$ cat src/rtl/booth2_pkg.sv
// Shared types and helpers for the Booth-2 sequential multiplier.
// Holds the controller state encoding, the Booth digit encoding and the
// triplet decoder used by the partial-product generator.
package booth2_pkg;

  typedef enum logic [1:0] {
    IDLE,
    RUN,
    DONE
  } state_t;

  typedef enum logic [2:0] {
    ZERO,
    POS1,
    POS2,
    NEG1,
    NEG2
  } digit_t;

  // Radix-4 recoding of one overlapping multiplier triplet {b[2i+1], b[2i], b[2i-1]}.
  function automatic digit_t decode_triplet(input logic [2:0] t);
    digit_t d;
    case (t)
      3'b001, 3'b010: d = POS1;
      3'b011:         d = POS2;
      3'b100:         d = NEG2;
      3'b101, 3'b110: d = NEG1;
      default:        d = ZERO;
    endcase
    return d;
  endfunction

endpackage

$ cat src/rtl/booth2_pp_gen.sv
// Booth-2 partial-product generator (combinational), time-shared by the
// controller. The signed partial product equals pp + neg: negative digits
// are produced as the one's complement of a or 2a with the +1 returned on
// neg, so that -2a for the most negative a (which needs WIDTH+2 bits in
// two's complement) still fits the WIDTH+1-bit pp.
module booth2_pp_gen
  import booth2_pkg::*;
#(
  parameter int WIDTH = 4
) (
  input  logic [2:0]     triplet,
  input  logic [WIDTH-1:0] mcand,
  output logic [WIDTH:0] pp,
  output logic           neg
);

  logic [WIDTH:0] a_ext;
  logic [WIDTH:0] a_dbl;
  logic [WIDTH:0] sel;

  assign a_ext = {mcand[WIDTH-1], mcand};
  assign a_dbl = {mcand, 1'b0};

  // Select 0, a or 2a from the decoded digit, then invert for negative digits.
  always_comb begin
    sel = '0;
    neg = 1'b0;
    case (decode_triplet(triplet))
      POS1: sel = a_ext;
      POS2: sel = a_dbl;
      NEG1: begin
        sel = a_ext;
        neg = 1'b1;
      end
      NEG2: begin
        sel = a_dbl;
        neg = 1'b1;
      end
      default: sel = '0;
    endcase
    pp = neg ? ~sel : sel;
  end

endmodule

$ cat src/rtl/booth2_seq_mult.sv
// Iterative radix-4 (Booth-2) signed multiplier.
// Accepts a WIDTH x WIDTH operand pair on in_valid/in_ready, walks the
// multiplier one Booth digit per clock through a single shared
// booth2_pp_gen, and returns the 2*WIDTH-bit product on out_valid/out_ready.
// Optional build macro BOOTH_ZERO_SKIP_EN ends RUN early once every
// remaining digit decodes to zero; the product is the same either way.
//
// Handshake: a transfer happens on a rising edge where valid and ready are
// both high. in_ready is high only in IDLE; out_valid is high only in DONE,
// and product is held stable there until out_ready is seen.
// The FSM state is available as the internal signal 'state' (state_t).
module booth2_seq_mult
  import booth2_pkg::*;
#(
  parameter int WIDTH = 4
) (
  input  logic                 clk,
  input  logic                 rst,
  input  logic                 in_valid,
  output logic                 in_ready,
  input  logic [WIDTH-1:0]     a,
  input  logic [WIDTH-1:0]     b,
  output logic                 out_valid,
  input  logic                 out_ready,
  output logic [2*WIDTH-1:0]   product,
  output logic                 busy
);

  localparam int CNT_W = $clog2(WIDTH / 2) + 1;
  localparam logic [CNT_W-1:0] LAST_DIGIT = CNT_W'(WIDTH / 2 - 1);

  state_t               state;
  state_t               state_next;
  logic [2*WIDTH-1:0]   acc;
  logic [CNT_W-1:0]     cnt;
  logic [WIDTH-1:0]     a_q;
  logic [WIDTH-1:0]     b_q;

  logic [WIDTH:0]       b_ext;
  logic [WIDTH:0]       b_win;
  logic [2:0]           triplet;
  logic [WIDTH:0]       pp;
  logic                 pp_neg;
  logic [2*WIDTH-1:0]   pp_sext;
  logic [2*WIDTH-1:0]   addend;
  logic [2*WIDTH-1:0]   acc_next;
  logic [CNT_W:0]       digit_sh;
  logic                 last_digit;
  logic                 run_end;

  // Digit window: b with the implicit b[-1]=0 appended, shifted by 2i.
  assign b_ext    = {b_q, 1'b0};
  assign digit_sh = {cnt, 1'b0};
  assign b_win    = b_ext >> digit_sh;
  assign triplet  = b_win[2:0];

  booth2_pp_gen #(
    .WIDTH(WIDTH)
  ) u_pp_gen (
    .triplet(triplet),
    .mcand  (a_q),
    .pp     (pp),
    .neg    (pp_neg)
  );

  // Sign-extend, weight by 4^i and fold in the deferred +1 of a negative digit.
  assign pp_sext  = {{(WIDTH - 1){pp[WIDTH]}}, pp};
  assign addend   = (pp_sext << digit_sh)
                  + ({{(2 * WIDTH - 1){1'b0}}, pp_neg} << digit_sh);
  assign acc_next = acc + addend;

  assign last_digit = (cnt == LAST_DIGIT);

`ifdef BOOTH_ZERO_SKIP_EN
  // Remaining digits all decode to zero when b[WIDTH-1 : 2i+1] is uniform;
  // an arithmetic shift leaves that slice with copies of its own top bit.
  logic [CNT_W:0]          tail_sh;
  logic signed [WIDTH-1:0] b_tail;
  logic                    tail_zero;

  assign tail_sh   = {cnt, 1'b1};
  assign b_tail    = $signed(b_q) >>> tail_sh;
  assign tail_zero = (b_tail == '0) || (&b_tail);
  assign run_end   = last_digit || tail_zero;
`else
  assign run_end   = last_digit;
`endif

  // State register.
  always_ff @(posedge clk or negedge rst) begin
    if (!rst) begin
      state <= IDLE;
    end else begin
      state <= state_next;
    end
  end

  // Next-state and handshake outputs.
  always_comb begin
    state_next = state;
    in_ready   = 1'b0;
    out_valid  = 1'b0;
    busy       = 1'b0;
    product    = '0;
    case (state)
      IDLE: begin
        in_ready = 1'b1;
        if (in_valid) begin
          state_next = RUN;
        end
      end
      RUN: begin
        busy = 1'b1;
        if (run_end) begin
          state_next = DONE;
        end
      end
      DONE: begin
        busy      = 1'b1;
        out_valid = 1'b1;
        product   = acc;
        if (out_ready) begin
          state_next = IDLE;
        end
      end
      default: state_next = IDLE;
    endcase
  end

  // Operand latch, digit counter and product accumulator.
  always_ff @(posedge clk or negedge rst) begin
    if (!rst) begin
      acc <= '0;
      cnt <= '0;
      a_q <= '0;
      b_q <= '0;
    end else if (state == IDLE && in_valid) begin
      acc <= '0;
      cnt <= '0;
      a_q <= a;
      b_q <= b;
    end else if (state == RUN) begin
      acc <= acc_next;
      cnt <= cnt + CNT_W'(1);
    end
  end

endmodule
$ cat config.mk
export PLATFORM = ihp-sg13g2
export DESIGN_NAME = booth2_seq_mult
export DESIGN_NICKNAME = d
export VERILOG_FILES = /design/src/rtl/booth2_pkg.sv /design/src/rtl/booth2_pp_gen.sv /design/src/rtl/booth2_seq_mult.sv
export SDC_FILE = /design/constraint.sdc
export NUM_CORES = 1
export LEC_CHECK = 0
export ABC_AREA = 1
export BUFFER_PORTS_ARGS = -buffer_cell sg13g2_buf_4
export CAP_MARGIN = 5
export CORE_UTILIZATION = 50
export CTS_CLUSTER_DIAMETER = 80
export DETAILED_ROUTE_END_ITERATION = 10
export GPL_TIMING_DRIVEN = 0
export PLACE_DENSITY_LB_ADDON = 0.05
export SYNTH_ARGS = -nofsm -noshare
export SYNTH_HDL_FRONTEND = slang
export SYNTH_SLANG_ARGS = --single-unit
$ cat constraint.sdc
create_clock -name clk -period 2 [get_ports clk]
set_clock_uncertainty 0.1 [all_clocks]
set_input_delay 0.3 -clock clk [delete_from_list [all_inputs] [get_ports clk]]
set_output_delay 0.3 -clock clk [all_outputs]
set_load 0.03 [all_outputs]
Word level (Yosys, flattened, before mapping)
Index checks and enable logic that the tools add are counted.
W data, S select, Z words.
{"block": "word_totals", "regBits": 20, "inputBits": 12, "wordCells": 54}
{"block": "op_classes", "n_addsub": 3, "n_eq_ne": 16, "n_shift": 3, "mux": 16, "bitwise": 1, "reduce_logical": 10}
{"op": "$mux W8", "n": 3}
{"op": "$add A8 B8 Y8", "n": 2}
{"op": "$eq A3 B2 Y1 const B", "n": 4}
{"op": "$eq A3 B3 Y1 const B", "n": 4}
{"op": "$pmux W3 S4", "n": 1}
{"op": "$reduce_or A2 Y1", "n": 6}
{"op": "$mux W2", "n": 5}
{"op": "$pmux W5 S2", "n": 1}
{"op": "$shl A1 B3 Y8", "n": 1}
{"op": "$shl A8 B3 Y8", "n": 1}
{"op": "$eq A3 B1 Y1 const B", "n": 2}
{"op": "$ne A2 B2 Y1 const B", "n": 3}
{"op": "$pmux W2 S3", "n": 1}
{"op": "$mux W5", "n": 1}
{"op": "$not A5 Y5", "n": 1}
{"op": "$shr A5 B3 Y3", "n": 1}
{"op": "$eq A2 B1 Y1 const B", "n": 2}
{"op": "$mux W1", "n": 4}
{"op": "$reduce_and A3 Y1", "n": 1}
{"op": "$add A2 B1 Y2 const B", "n": 1}
{"op": "$eq A2 B2 Y1 const B", "n": 1}
{"op": "$logic_not A2 Y1", "n": 1}
{"op": "$reduce_bool A2 Y1", "n": 1}
{"op": "$logic_and A1 B1 Y1", "n": 1}

Longest topological paths before layout
Gate-level depths: netlist of the first run.
{"block": "depth", "ltp_word": 14, "mapped_depth": 27, "ltp_nobuf": 26}

Hierarchy
Synthesis of the first run repeated with hierarchy kept, for this count alone.
{"block": "unflattened", "cells_unflattened": 224, "area_unflattened_um2": 2854.0}
{"module": "booth2_seq_mult", "instances": 1, "cells_each": 191, "area_per_inst_um2": 2578.2, "seq_area_each_um2": 979.8}
{"module": "booth2_pp_gen", "instances": 1, "cells_each": 33, "area_per_inst_um2": 275.8, "seq_area_each_um2": 0.0}

Worst setup path after synthesis of the first run
Ideal clock, no wire load.
{"block": "synth_path", "path_kind": "reg2reg", "from": "register cnt[0]", "to": "register acc[7]", "setup_time_ps": 120, "arrival_time_ps": 1842, "path_slack_ps": -61, "path_stages_with_launch": 24, "path_cell_list": "dfrbpq_1 > buf_16 > nor2_2 > nand2_2 > o21ai_1 > nand2_2 > inv_4 > o21ai_1 > nand2_2 > nand2_2 > nor2_2 > a21oi_2 > o21ai_1 > nand3_1 > o21ai_1 > nand2_1 > nand2_2 > nand2_2 > nand2_2 > nand2_2 > nand2_1 > nand2_1 > nand3_1 > nand2_1"}
{"block": "synth_via", "elab_chain_cells": 14, "word_cells_on_any_way": 27}
{"item": "from (decl)", "line": "booth2_seq_mult.sv:35", "rtl": "logic [CNT_W-1:0] cnt;"}
{"item": "from (signal assigned)", "line": "booth2_seq_mult.sv:144", "rtl": "cnt <= cnt + CNT_W'(1);"}
{"item": "$shr A5 B3 Y3", "line": "booth2_seq_mult.sv:54", "rtl": "assign b_win = b_ext >> digit_sh;"}
{"item": "$eq A3 B3 Y1, or another cell as far along", "line": "booth2_pkg.sv:23", "rtl": "case (t)"}
{"item": "$reduce_or A2 Y1", "line": "booth2_pkg.sv:23"}
{"item": "$pmux W3 S4", "line": "booth2_pkg.sv:23"}
{"item": "$eq A3 B1 Y1, or another cell as far along", "line": "booth2_pp_gen.sv:28", "rtl": "case (decode_triplet(triplet))"}
{"item": "$reduce_or A2 Y1 (no line)"}
{"item": "$pmux W5 S2", "line": "booth2_pp_gen.sv:28"}
{"item": "$not A5 Y5", "line": "booth2_pp_gen.sv:41", "rtl": "pp = neg ? ~sel : sel;"}
{"item": "$mux W5", "line": "booth2_pp_gen.sv:41"}
{"item": "$shl A8 B3 Y8", "line": "booth2_seq_mult.sv:68", "rtl": "assign addend = (pp_sext << digit_sh)"}
{"item": "$add A8 B8 Y8 (*)", "line": "booth2_seq_mult.sv:69", "rtl": "+ ({{(2 * WIDTH - 1){1'b0}}, pp_neg} << digit_sh);"}
{"item": "$add A8 B8 Y8 (*)", "line": "booth2_seq_mult.sv:70", "rtl": "assign acc_next = acc + addend;"}
{"item": "$mux W8 (*)", "line": "booth2_seq_mult.sv:142", "rtl": "end else if (state == RUN) begin"}
{"item": "$mux W8 (*)", "line": "booth2_seq_mult.sv:137", "rtl": "end else if (state == IDLE && in_valid) begin"}
{"item": "to (signal assigned)", "line": "booth2_seq_mult.sv:143", "rtl": "acc <= acc_next;"}
{"item": "to (decl)", "line": "booth2_seq_mult.sv:34", "rtl": "logic [2*WIDTH-1:0] acc;"}
Every way passes the cells marked *; elsewhere a longest branch is shown, timed or not. The select of a mux whose other input is x is not followed.
A chain may end at the register's enable or synchronous reset.

Worst setup path after layout of the first run
{"block": "layout_path", "from": "register cnt[1]", "to": "register acc[7]"}
Same word-level chain as after synthesis.

==> results.py, run 1 <==
metrics = {
    "status": {
        "violations": "setup timing",
        "status": "complete, but fails checks",
    },
    "setup_path": {
        "required_ps": 1980,
        "path_class": "reg2reg",
        "crit_fanout": 4,
        "rr_worst_depth": 23,
        "cp.arrival_ps": 2200,
        "critPathLaunchType": "register",
        "end_kind": "register",
    },
    "cells_and_area": {
        "multi_input_area_sq_mm": 0.001588,
        "fill_cells": 266,
        "design_area_sq_mm": 0.003620,
        "syn_to_final_growth_pct": 30.91,
        "nets": 308,
        "diodes": 0,
        "drive_gt1_share_pct": 24.58,
        "seqCellArea_sq_um": 983.4,
    },
    "hold_path": {
        "hold_path.class": "in2reg",
        "holdPathStages": 3,
    },
    "route": {
        "vias": 1655,
        "antenna_left": 0,
        "wl_per_cell_um": 20.22,
        "detail_route.vias_per_cell": 5.572,
        "drtIter0Drc": 106,
        "drcViolationCount": 0,
        "drt_pass1_iterations": 4,
        "wirelength_mm": 6.006,
    },
    "synth": {
        "ys_top_cells_by_area": "dfrbpq_1 (35%), nand2_1 (10%), o21ai_1 (7.2%)",
        "netlist_instances": 218,
        "synth_nets": 230,
        "synth_seq_area_share_pct": 35.43,
        "yosysMostFrequentCell": "nand2_1",
        "synth_ff_type": "dfrbpq_1",
        "yosys_warnings": 1,
        "synth_common_cells": "nand2_1 (40), inv_1 (24), nor2_1 (23)",
        "syn_area_sq_mm": 0.002765,
        "synth_top_area_share_pct": 35.43,
        "ys_ff_latch": 20,
        "synth_cell_types": 25,
        "synth_top_area_cell": "dfrbpq_1",
        "synth.avg_cell_area_sq_um": 12.68,
    },
    "floorplan": {
        "design.core.area_sq_mm": 0.005309,
        "start_util_pct": 52.08,
        "dieHeight_um": 109.4,
        "tap_cells": 0,
        "dieWidth_um": 109.4,
        "io-pin-count": 23,
        "dieArea_sq_mm": 0.01196,
        "rows": 19,
    },
    "clocking": {
        "path_clk_slew_ps": 40,
        "clock-sinks": 20,
        "htree_levels": 2,
        "ctsHoldBuffers": 0,
        "clockRootBuffer": "buf_4",
        "cts_tree": "built",
        "cts_made_buffers": 5,
        "clock_path_buffers": 2,
        "insertion_delay_ps": 190,
    },
    "placement": {
        "numPortBuffers": 22,
        "dpl.hpwl_mm": 4.122,
        "place_area_sq_mm": 0.003144,
        "gp_congestion": 0.4733,
    },
    "sta": {
        "fmax_mhz": 450.2,
        "hold_violations": 0,
        "rsz0062_at_grt": "yes",
        "post-route-min-period_ps": 2221,
        "fanout_violations": 0,
        "fin_ws_ps": -221.1,
        "drv_slew": 0,
        "period_share_pct": 111.1,
        "slew-limit-headroom_pct": 90.03,
        "fin_tns_setup_ps": -673.9,
        "tightest_slew_ps": 249.9,
        "setup_viol": 4,
    },
    "grt": {
        "antenna_found_initial": 0,
        "track_usage_pct": 7.125,
        "grt_overflow": 0,
        "grt_pass1_vias": 1592,
        "grt_pass1_wl_mm": 9.576,
        "grt_max_degree": 9,
    },
    "run": {
        "drv_cap": 0,
    },
}
what timing repair did:
action	in CTS	in global routing
gates cloned	0	0
endpoints found under the hold margin	0	0
setup buffers	36	9
setup endpoints to repair	6	6
gates resized for setup	15	11
pin swaps	24	21
sequential cells by signal, summed over array words and instances, names as in the netlist:
signal  cells
acc         8
cnt         2
b_q         4
state       2
a_q         4
metal layers:
metal | GRT usage [%] | vias up | wire [um]
Metal5 | 0 | - | 0
Metal1 | - | 880 | -
Metal3 | 9.982 | 66 | 2430
Metal4 | 0.3228 | 0 | 331
Metal2 | 19.57 | 709 | 3244
cells by family (layout without fill, tap and decap cells):
family | count (synthesis) | after routing | share of synthesized area [%]
multiplexers | 4 | 4 | 2.625
AND/OR/NAND/NOR | 113 | 113 | 34.38
flip-flops | 20 | 20 | 35.43
buffers and inverters | 32 | 111 | 9.055
AO/OA/AOI/OAI | 40 | 40 | 13.78
XOR/XNOR | 9 | 9 | 4.724
cell type report:
class,count,area share (%)
inverter,29,5.464
multi-input combinational,166,43.86
timing repair buffer,72,20.05
clock buffer,8,2.607
buffer,2,0.8521
sequential,20,27.17
stage by stage:
step                      setup WS [ps]  hold slack (ps)  cells  utilization (%)
final                            -221.1            183.5    297            68.18
after global routing             -413.7            180.7    297            68.18
after CTS                        -155.5            178.9    291            66.68
after detailed placement         -530.6            208.8    248            59.23
after global placement           -310.1            203.6    240            58.13
after floorplan                  -35.73            181.4    218                -
worst max-delay path, stage by stage, from the launching register on:
cell	delay, ps
dfrbpq_2	190
buf_8	80
buf_8	70
nand3_1	90
inv_1	70
nor2_2	40
nand2_2	50
nand2_2	80
o21ai_1	180
nand3_1	180
nand3_1	90
nand2_2	70
nand3_1	60
nand3_1	120
o21ai_1	170
nand2_1	90
nand2_2	50
nand2_2	50
nand2_2	50
nand2_2	60
nand2_2	40
nand2_2	40
nand3_1	40
nand2_1	50
final timing paths:
kind                                     from              endpoint  slack [ps]
max                        cnt[1]$_DFFE_PN0P_    acc[7]$_DFFE_PN0P_        -220
min                                      a[0]    a_q[0]$_DFFE_PN0P_         180
max reg2reg                cnt[1]$_DFFE_PN0P_    acc[7]$_DFFE_PN0P_        -220
min reg2reg                b_q[3]$_DFFE_PN0P_    b_q[3]$_DFFE_PN0P_         220
max in group asynchronous                 rst  state[0]$_DFFE_PN0P_        1080
min in group asynchronous                 rst    acc[2]$_DFFE_PN0P_         420
cells in the final DEF (no fill, tap or decap), drive strengths merged:
cell type  Yosys  final
nor2b          2      2
or2            2      2
a21oi         14     14
inv           29     29
nand3b         2      2
a22oi          1      1
dfrbpq        20     20
mux2           4      4
nand2b         6      6
buf            3     82
nor2          25     25
o21ai         22     22
nand2         55     55
xor2           1      1
nand3         20     20
xnor2          8      8
nand4          1      1
a21o           3      3
Power of run 1 is left out: the tool's default activity adds up to more than one toggle a clock period on the data nets, which glitch-free logic cannot reach.
==> run 2, diff against run 1 <==
--- a/config.mk
+++ b/config.mk
@@ -15,4 +15,5 @@
 export PLACE_DENSITY_LB_ADDON = 0.05
 export SYNTH_ARGS = -nofsm -noshare
 export SYNTH_HDL_FRONTEND = slang
+export SYNTH_HIERARCHICAL = 1
 export SYNTH_SLANG_ARGS = --single-unit
==> constraint.sdc (replaced) <==
create_clock -name clk -period 2 [get_ports clk]
set_clock_uncertainty 0.1 [all_clocks]
set_input_delay 0.4 -clock clk [delete_from_list [all_inputs] [get_ports clk]]
set_output_delay 0.4 -clock clk [all_outputs]
set_load 0.03 [all_outputs]
==> run 2 against run 1 <==
Effect of this change:
- the run still ends with setup timing unresolved
- global-route usage rose by 0.26 points
- flip-flop and latch count is the same
- sequential share of layout area fell by 0.75 points
- highest routed layer unchanged
==> results.py, run 2 <==
metrics = {
    "synth": {
        "yosys_warnings": 4,
        "synth_top_area_share_pct": 34.33,
        "ys_top_cells_by_area": "dfrbpq_1 (34%), nand2_1 (11%), nand2_2 (6.9%)",
        "synth_seq_area_share_pct": 34.33,
        "synth_ff_type": "dfrbpq_1",
        "synth_top_area_cell": "dfrbpq_1",
        "synth.avg_cell_area_sq_um": 12.74,
        "syn_area_sq_mm": 0.002854,
        "synth_common_cells": "nand2_1 (44), inv_1 (24), o21ai_1 (21)",
        "yosysMostFrequentCell": "nand2_1",
        "synth_cell_types": 27,
        "ys_ff_latch": 20,
        "synth_nets": 236,
        "netlist_instances": 224,
    },
    "clocking": {
        "insertion_delay_ps": 190,
        "ctsHoldBuffers": 0,
        "clockRootBuffer": "buf_4",
        "cts_tree": "built",
        "cts_made_buffers": 5,
        "clock_path_buffers": 2,
        "clock-sinks": 20,
        "path_clk_slew_ps": 50,
        "htree_levels": 2,
    },
    "grt": {
        "track_usage_pct": 7.384,
        "grt_max_degree": 9,
        "grt_overflow": 0,
        "grt_pass1_wl_mm": 10.25,
        "grt_pass1_vias": 1708,
        "antenna_found_initial": 0,
    },
    "route": {
        "detail_route.vias_per_cell": 5.714,
        "wl_per_cell_um": 20.81,
        "drtIter0Drc": 121,
        "wirelength_mm": 6.409,
        "metal2_length_mm": 3.266,
        "antenna_left": 0,
        "dr.max_layer_used": "Metal4",
        "wl_metal4_um": 327,
        "drt_pass1_iterations": 4,
        "vias": 1760,
        "drcViolationCount": 0,
        "wl_metal3_mm": 2.815,
    },
    "cells_and_area": {
        "final_common_cell": "buf_1",
        "final_cell_mix": "buf_1 (54), nand2_1 (32), nand2_2 (30), buf_4 (27), inv_1 (23)",
        "multi_input_area_sq_mm": 0.001682,
        "fill_cells": 289,
        "seqCellArea_sq_um": 983.4,
        "nets": 322,
        "regMostFlops": "acc",
        "largest_registers": "acc x8, a_q x4, b_q x4",
        "drive_gt1_share_pct": 28.25,
        "diodes": 0,
        "syn_to_final_growth_pct": 30.45,
        "largest_reg_flops": 8,
    },
    "setup_path": {
        "critPathLaunchType": "register",
        "cp_slowest_cell": "a22oi_1",
        "required_ps": 1970,
        "cp.arrival_ps": 2460,
        "slowest_delay_ps": 220,
        "path_class": "reg2reg",
        "end_kind": "register",
        "crit_fanout": 6,
        "crit_top_cell": "buf_1",
        "path_cells": "buf_8, nand2_2, buf_8, o21ai_1, buf_2, buf_1, buf_1, buf_1, buf_1, o21ai_1, a22oi_1, inv_1, o21ai_1, xnor2_1, xor2_1, xnor2_1, nand2_2, nand3_1, nand3_1, nand2_1",
    },
    "sta": {
        "post-route-min-period_ps": 2488,
        "slew-limit-headroom_pct": 87.90,
        "fmax_mhz": 401.9,
        "fin_ws_ps": -488.3,
        "timing.hold.ws_ps": 205.1,
        "period_share_pct": 124.4,
        "setup_viol": 6,
        "rsz0062_at_grt": "yes",
        "tightest_slew_ps": 303.4,
        "drv_slew": 0,
        "fanout_violations": 0,
        "hold_violations": 0,
    },
    "placement": {
        "gp_congestion": 0.4749,
        "pre_cts_slack_ps": -664.3,
        "numPortBuffers": 22,
        "dpl.hpwl_mm": 4.170,
    },
    "status": {
        "violations": "setup timing",
        "status": "complete, but fails checks",
    },
    "floorplan": {
        "start_util_pct": 53.07,
        "design.core.area_sq_mm": 0.005378,
        "dieWidth_um": 110.6,
        "tap_cells": 0,
        "rows": 19,
        "dieHeight_um": 110.6,
        "io-pin-count": 23,
        "dieArea_sq_mm": 0.01222,
    },
    "run": {
        "drv_cap": 0,
    },
    "hold_path": {
        "hold_path.class": "reg2reg",
    },
}
==> run 2: cell count changes after synthesis, sizes merged, moves of 2 or more <==
cell,delta
nor3,+2
nand2b,-3
xnor2,-2
or2,-2
mux2,+2
xor2,+2
a21o,-3
nand2,+7
==> run 2: stage by stage <==
stage / area (sq um) / utilization (%) / setup TNS (ps) / instances
2_1_floorplan: 2859 / - / -254.8 / 224
3_3_place_gp: 3179 / 59.11 / -1502 / 246
3_5_place_dp: 3230 / 60.05 / -2755 / 253
4_1_cts: 3669 / 68.22 / -1215 / 301
5_1_grt: 3723 / 69.23 / -2982 / 308
6_report: 3723 / 69.23 / -1839 / 308
==> run 2: metal layers <==
metal / global-route usage, % / up-vias
Metal5: 0 / -
Metal4: 0 / 0
Metal3: 12.37 / 77
Metal2: 17.82 / 776
Metal1: - / 907
==> run 2: worst max-delay path, delay by kind of cell (launching register included) <==
family	cells	cell delay (ps)
AO/OA/AOI/OAI	4	530
flip-flops	1	200
buffers and inverters	8	670
AND/OR/NAND/NOR	5	380
XOR/XNOR	3	480
==> run 2: kinds of logic after synthesis <==
family | count (synthesis) | synth area share (%)
AND/OR/NAND/NOR | 120 | 36.62
multiplexers | 6 | 3.814
flip-flops | 20 | 34.33
XOR/XNOR | 9 | 4.577
AO/OA/AOI/OAI | 36 | 11.76
buffers and inverters | 33 | 8.900
==> run 2: repair_timing <==
item | in CTS | in global routing
pin swaps | 16 | 17
setup buffers | 44 | 8
endpoints found under the setup margin | 8 | 8
gates resized for setup | 18 | 6
cloned | 0 | 0
==> run 2: cell type report <==
class | instances | area share (%)
Buffer | 1 | 0.1949
Clock buffer | 5 | 1.949
Inverter | 30 | 5.117
Multi-Input combinational cell | 171 | 45.18
Sequential cell | 20 | 26.41
Timing Repair Buffer | 81 | 21.15
==> run 2: final timing paths <==
kind                                          from                 end  slack (ps)  depth (start not counted)
worst max-delay path            cnt[0]$_DFFE_PN0P_  acc[7]$_DFFE_PN0P_        -490                         20
worst min-delay path            b_q[2]$_DFFE_PN0P_  b_q[2]$_DFFE_PN0P_         210                          2
worst max register to register  cnt[0]$_DFFE_PN0P_  acc[7]$_DFFE_PN0P_        -490                         20
worst min register to register  b_q[2]$_DFFE_PN0P_  b_q[2]$_DFFE_PN0P_         210                          2
max in group asynchronous                      rst  b_q[1]$_DFFE_PN0P_         720                          4
min in group asynchronous                      rst  acc[4]$_DFFE_PN0P_         520                          2
Power of run 2 is left out for the same reason.
==> run 3, diff against run 2 <==
--- a/config.mk
+++ b/config.mk
@@ -13,6 +13,7 @@
 export DETAILED_ROUTE_END_ITERATION = 10
 export GPL_TIMING_DRIVEN = 0
 export PLACE_DENSITY_LB_ADDON = 0.05
+export RECOVER_POWER = 50
 export SYNTH_ARGS = -nofsm -noshare
 export SYNTH_HDL_FRONTEND = slang
 export SYNTH_HIERARCHICAL = 1
==> run 3 against run 2 <==
Effect of this change:
- the flow still finishes with violations (setup timing)
- hold slack unchanged
- critical endpoint unchanged
- first-iteration DRC count rose by 12%
- non-clock buffer count is the same
- highest routed layer unchanged
==> results.py, run 3 (synthesis results as in run 2) <==
metrics = {
    "status": {
        "status": "complete, but fails checks",
        "violations": "setup timing",
    },
    "floorplan": {
        "dieWidth_um": 110.6,
        "tap_cells": 0,
        "dieHeight_um": 110.6,
        "design.core.area_sq_mm": 0.005378,
        "io-pin-count": 23,
        "start_util_pct": 53.07,
        "rows": 19,
        "dieArea_sq_mm": 0.01222,
    },
    "placement": {
        "dpl.hpwl_mm": 4.170,
        "gp_congestion": 0.4749,
        "numPortBuffers": 22,
    },
    "sta": {
        "fanout_violations": 0,
        "fin_ws_ps": -482.6,
        "tightest_slew_ps": 303.0,
        "period_share_pct": 124.1,
        "post-route-min-period_ps": 2483,
        "rsz0062_at_grt": "yes",
        "hold_violations": 0,
        "slew-limit-headroom_pct": 87.91,
        "fmax_mhz": 402.8,
        "setup_viol": 6,
        "drv_slew": 0,
    },
    "setup_path": {
        "cp.arrival_ps": 2450,
        "crit_fanout": 6,
        "critPathLaunchType": "register",
        "required_ps": 1970,
        "end_kind": "register",
        "path_class": "reg2reg",
    },
    "grt": {
        "track_usage_pct": 7.384,
        "grt_pass1_wl_mm": 10.25,
        "antenna_found_initial": 0,
        "grt_max_degree": 9,
        "grt_overflow": 0,
        "grt_pass1_vias": 1708,
    },
    "run": {
        "drv_cap": 0,
    },
    "clocking": {
        "cts_tree": "built",
        "insertion_delay_ps": 190,
        "path_clk_slew_ps": 50,
        "htree_levels": 2,
        "cts_made_buffers": 5,
        "clock_path_buffers": 2,
        "clock-sinks": 20,
        "clockRootBuffer": "buf_4",
    },
    "cells_and_area": {
        "final_cell_mix": "buf_1 (56), nand2_1 (32), nand2_2 (30), buf_4 (24), inv_1 (23)",
        "syn_to_final_growth_pct": 29.94,
        "nets": 322,
        "regMostFlops": "acc",
        "drive_gt1_share_pct": 27.27,
        "fill_cells": 291,
        "diodes": 0,
        "largest_registers": "acc x8, a_q x4, b_q x4",
        "largest_reg_flops": 8,
        "final_common_cell": "buf_1",
        "utilization_pct": 68.96,
    },
    "route": {
        "drt_pass1_iterations": 4,
        "antenna_left": 0,
        "wirelength_mm": 6.394,
        "detail_route.vias_per_cell": 5.714,
        "wl_per_cell_um": 20.76,
        "drtIter0Drc": 136,
        "drcViolationCount": 0,
        "vias": 1760,
    },
    "hold_path": {
        "hold_path.class": "reg2reg",
    },
}
[run 3: cell count changes in the layout (fill, tap and decap cells not counted), sizes merged]
cell	before	now
buf	87	86
dlygate4sd2	0	1
[run 3: final cells by class]
cell class / count / area (sq um) / area share, %
multi-input cells: 171 / 1682 / 45.35
inverters: 30 / 190.5 / 5.137
flip-flops and latches: 20 / 983.4 / 26.52
repair buffers: 81 / 772.9 / 20.84
clock buffers: 5 / 72.58 / 1.957
plain buffers: 1 / 7.258 / 0.1957
[run 3: worst max-delay path, cell delays in order (launching register included)]
cell      delay (ps)
dfrbpq_2         200
buf_8             80
nand2_2          100
buf_8            100
o21ai_1           80
buf_2            120
buf_1             80
buf_1             70
buf_1             60
buf_1             70
o21ai_1           80
a22oi_1          210
inv_1             90
o21ai_1          150
xnor2_1          140
xor2_1           160
xnor2_1          170
nand2_2          100
nand3_1           50
nand3_1           90
nand2_1           40
[run 3: worst paths after layout]
check,to,cells after the start,slack [ps],start
hold reg to reg,b_q[2]$_DFFE_PN0P_,2,210,b_q[2]$_DFFE_PN0P_
setup reg to reg,acc[7]$_DFFE_PN0P_,20,-480,cnt[0]$_DFFE_PN0P_
max in group asynchronous,b_q[1]$_DFFE_PN0P_,4,620,rst
min in group asynchronous,acc[4]$_DFFE_PN0P_,2,620,rst
hold / removal,b_q[2]$_DFFE_PN0P_,2,210,b_q[2]$_DFFE_PN0P_
setup / recovery,acc[7]$_DFFE_PN0P_,20,-480,cnt[0]$_DFFE_PN0P_
[run 3: what timing repair did]
action / in CTS / in global routing
setup buffers: 44 / 8
endpoints found under the setup margin: 8 / 8
gates resized for setup: 18 / 6
pin swaps: 16 / 17
hold buffers: 0 / 0
[run 3: metrics by stage]
stage | setup WS, ps | hold slack, ps | TNS (ps) | std cells | cell area, sq um
finish | -482.6 | 205.1 | -1866 | 308 | 3709
global route | -633.7 | 219.7 | -2982 | 308 | 3709
CTS | -354.6 | 209.2 | -1215 | 301 | 3669
detailed placement | -664.3 | 194.2 | -2755 | 253 | 3230
global placement | -437.9 | 198.4 | -1502 | 246 | 3179
floorplan | -132.8 | 171.2 | -254.8 | 224 | 2859
[run 3: routing by layer]
metal | wire length, um | vias to the layer above | global-route usage (%) | part of all wire, %
Metal5 | 0 | - | 0 | 0
Metal4 | 362 | 0 | 0 | 5.7
Metal2 | 3219 | 780 | 17.82 | 50
Metal3 | 2812 | 74 | 12.37 | 44
Metal1 | - | 906 | - | -
Power of run 3 is left out for the same reason.
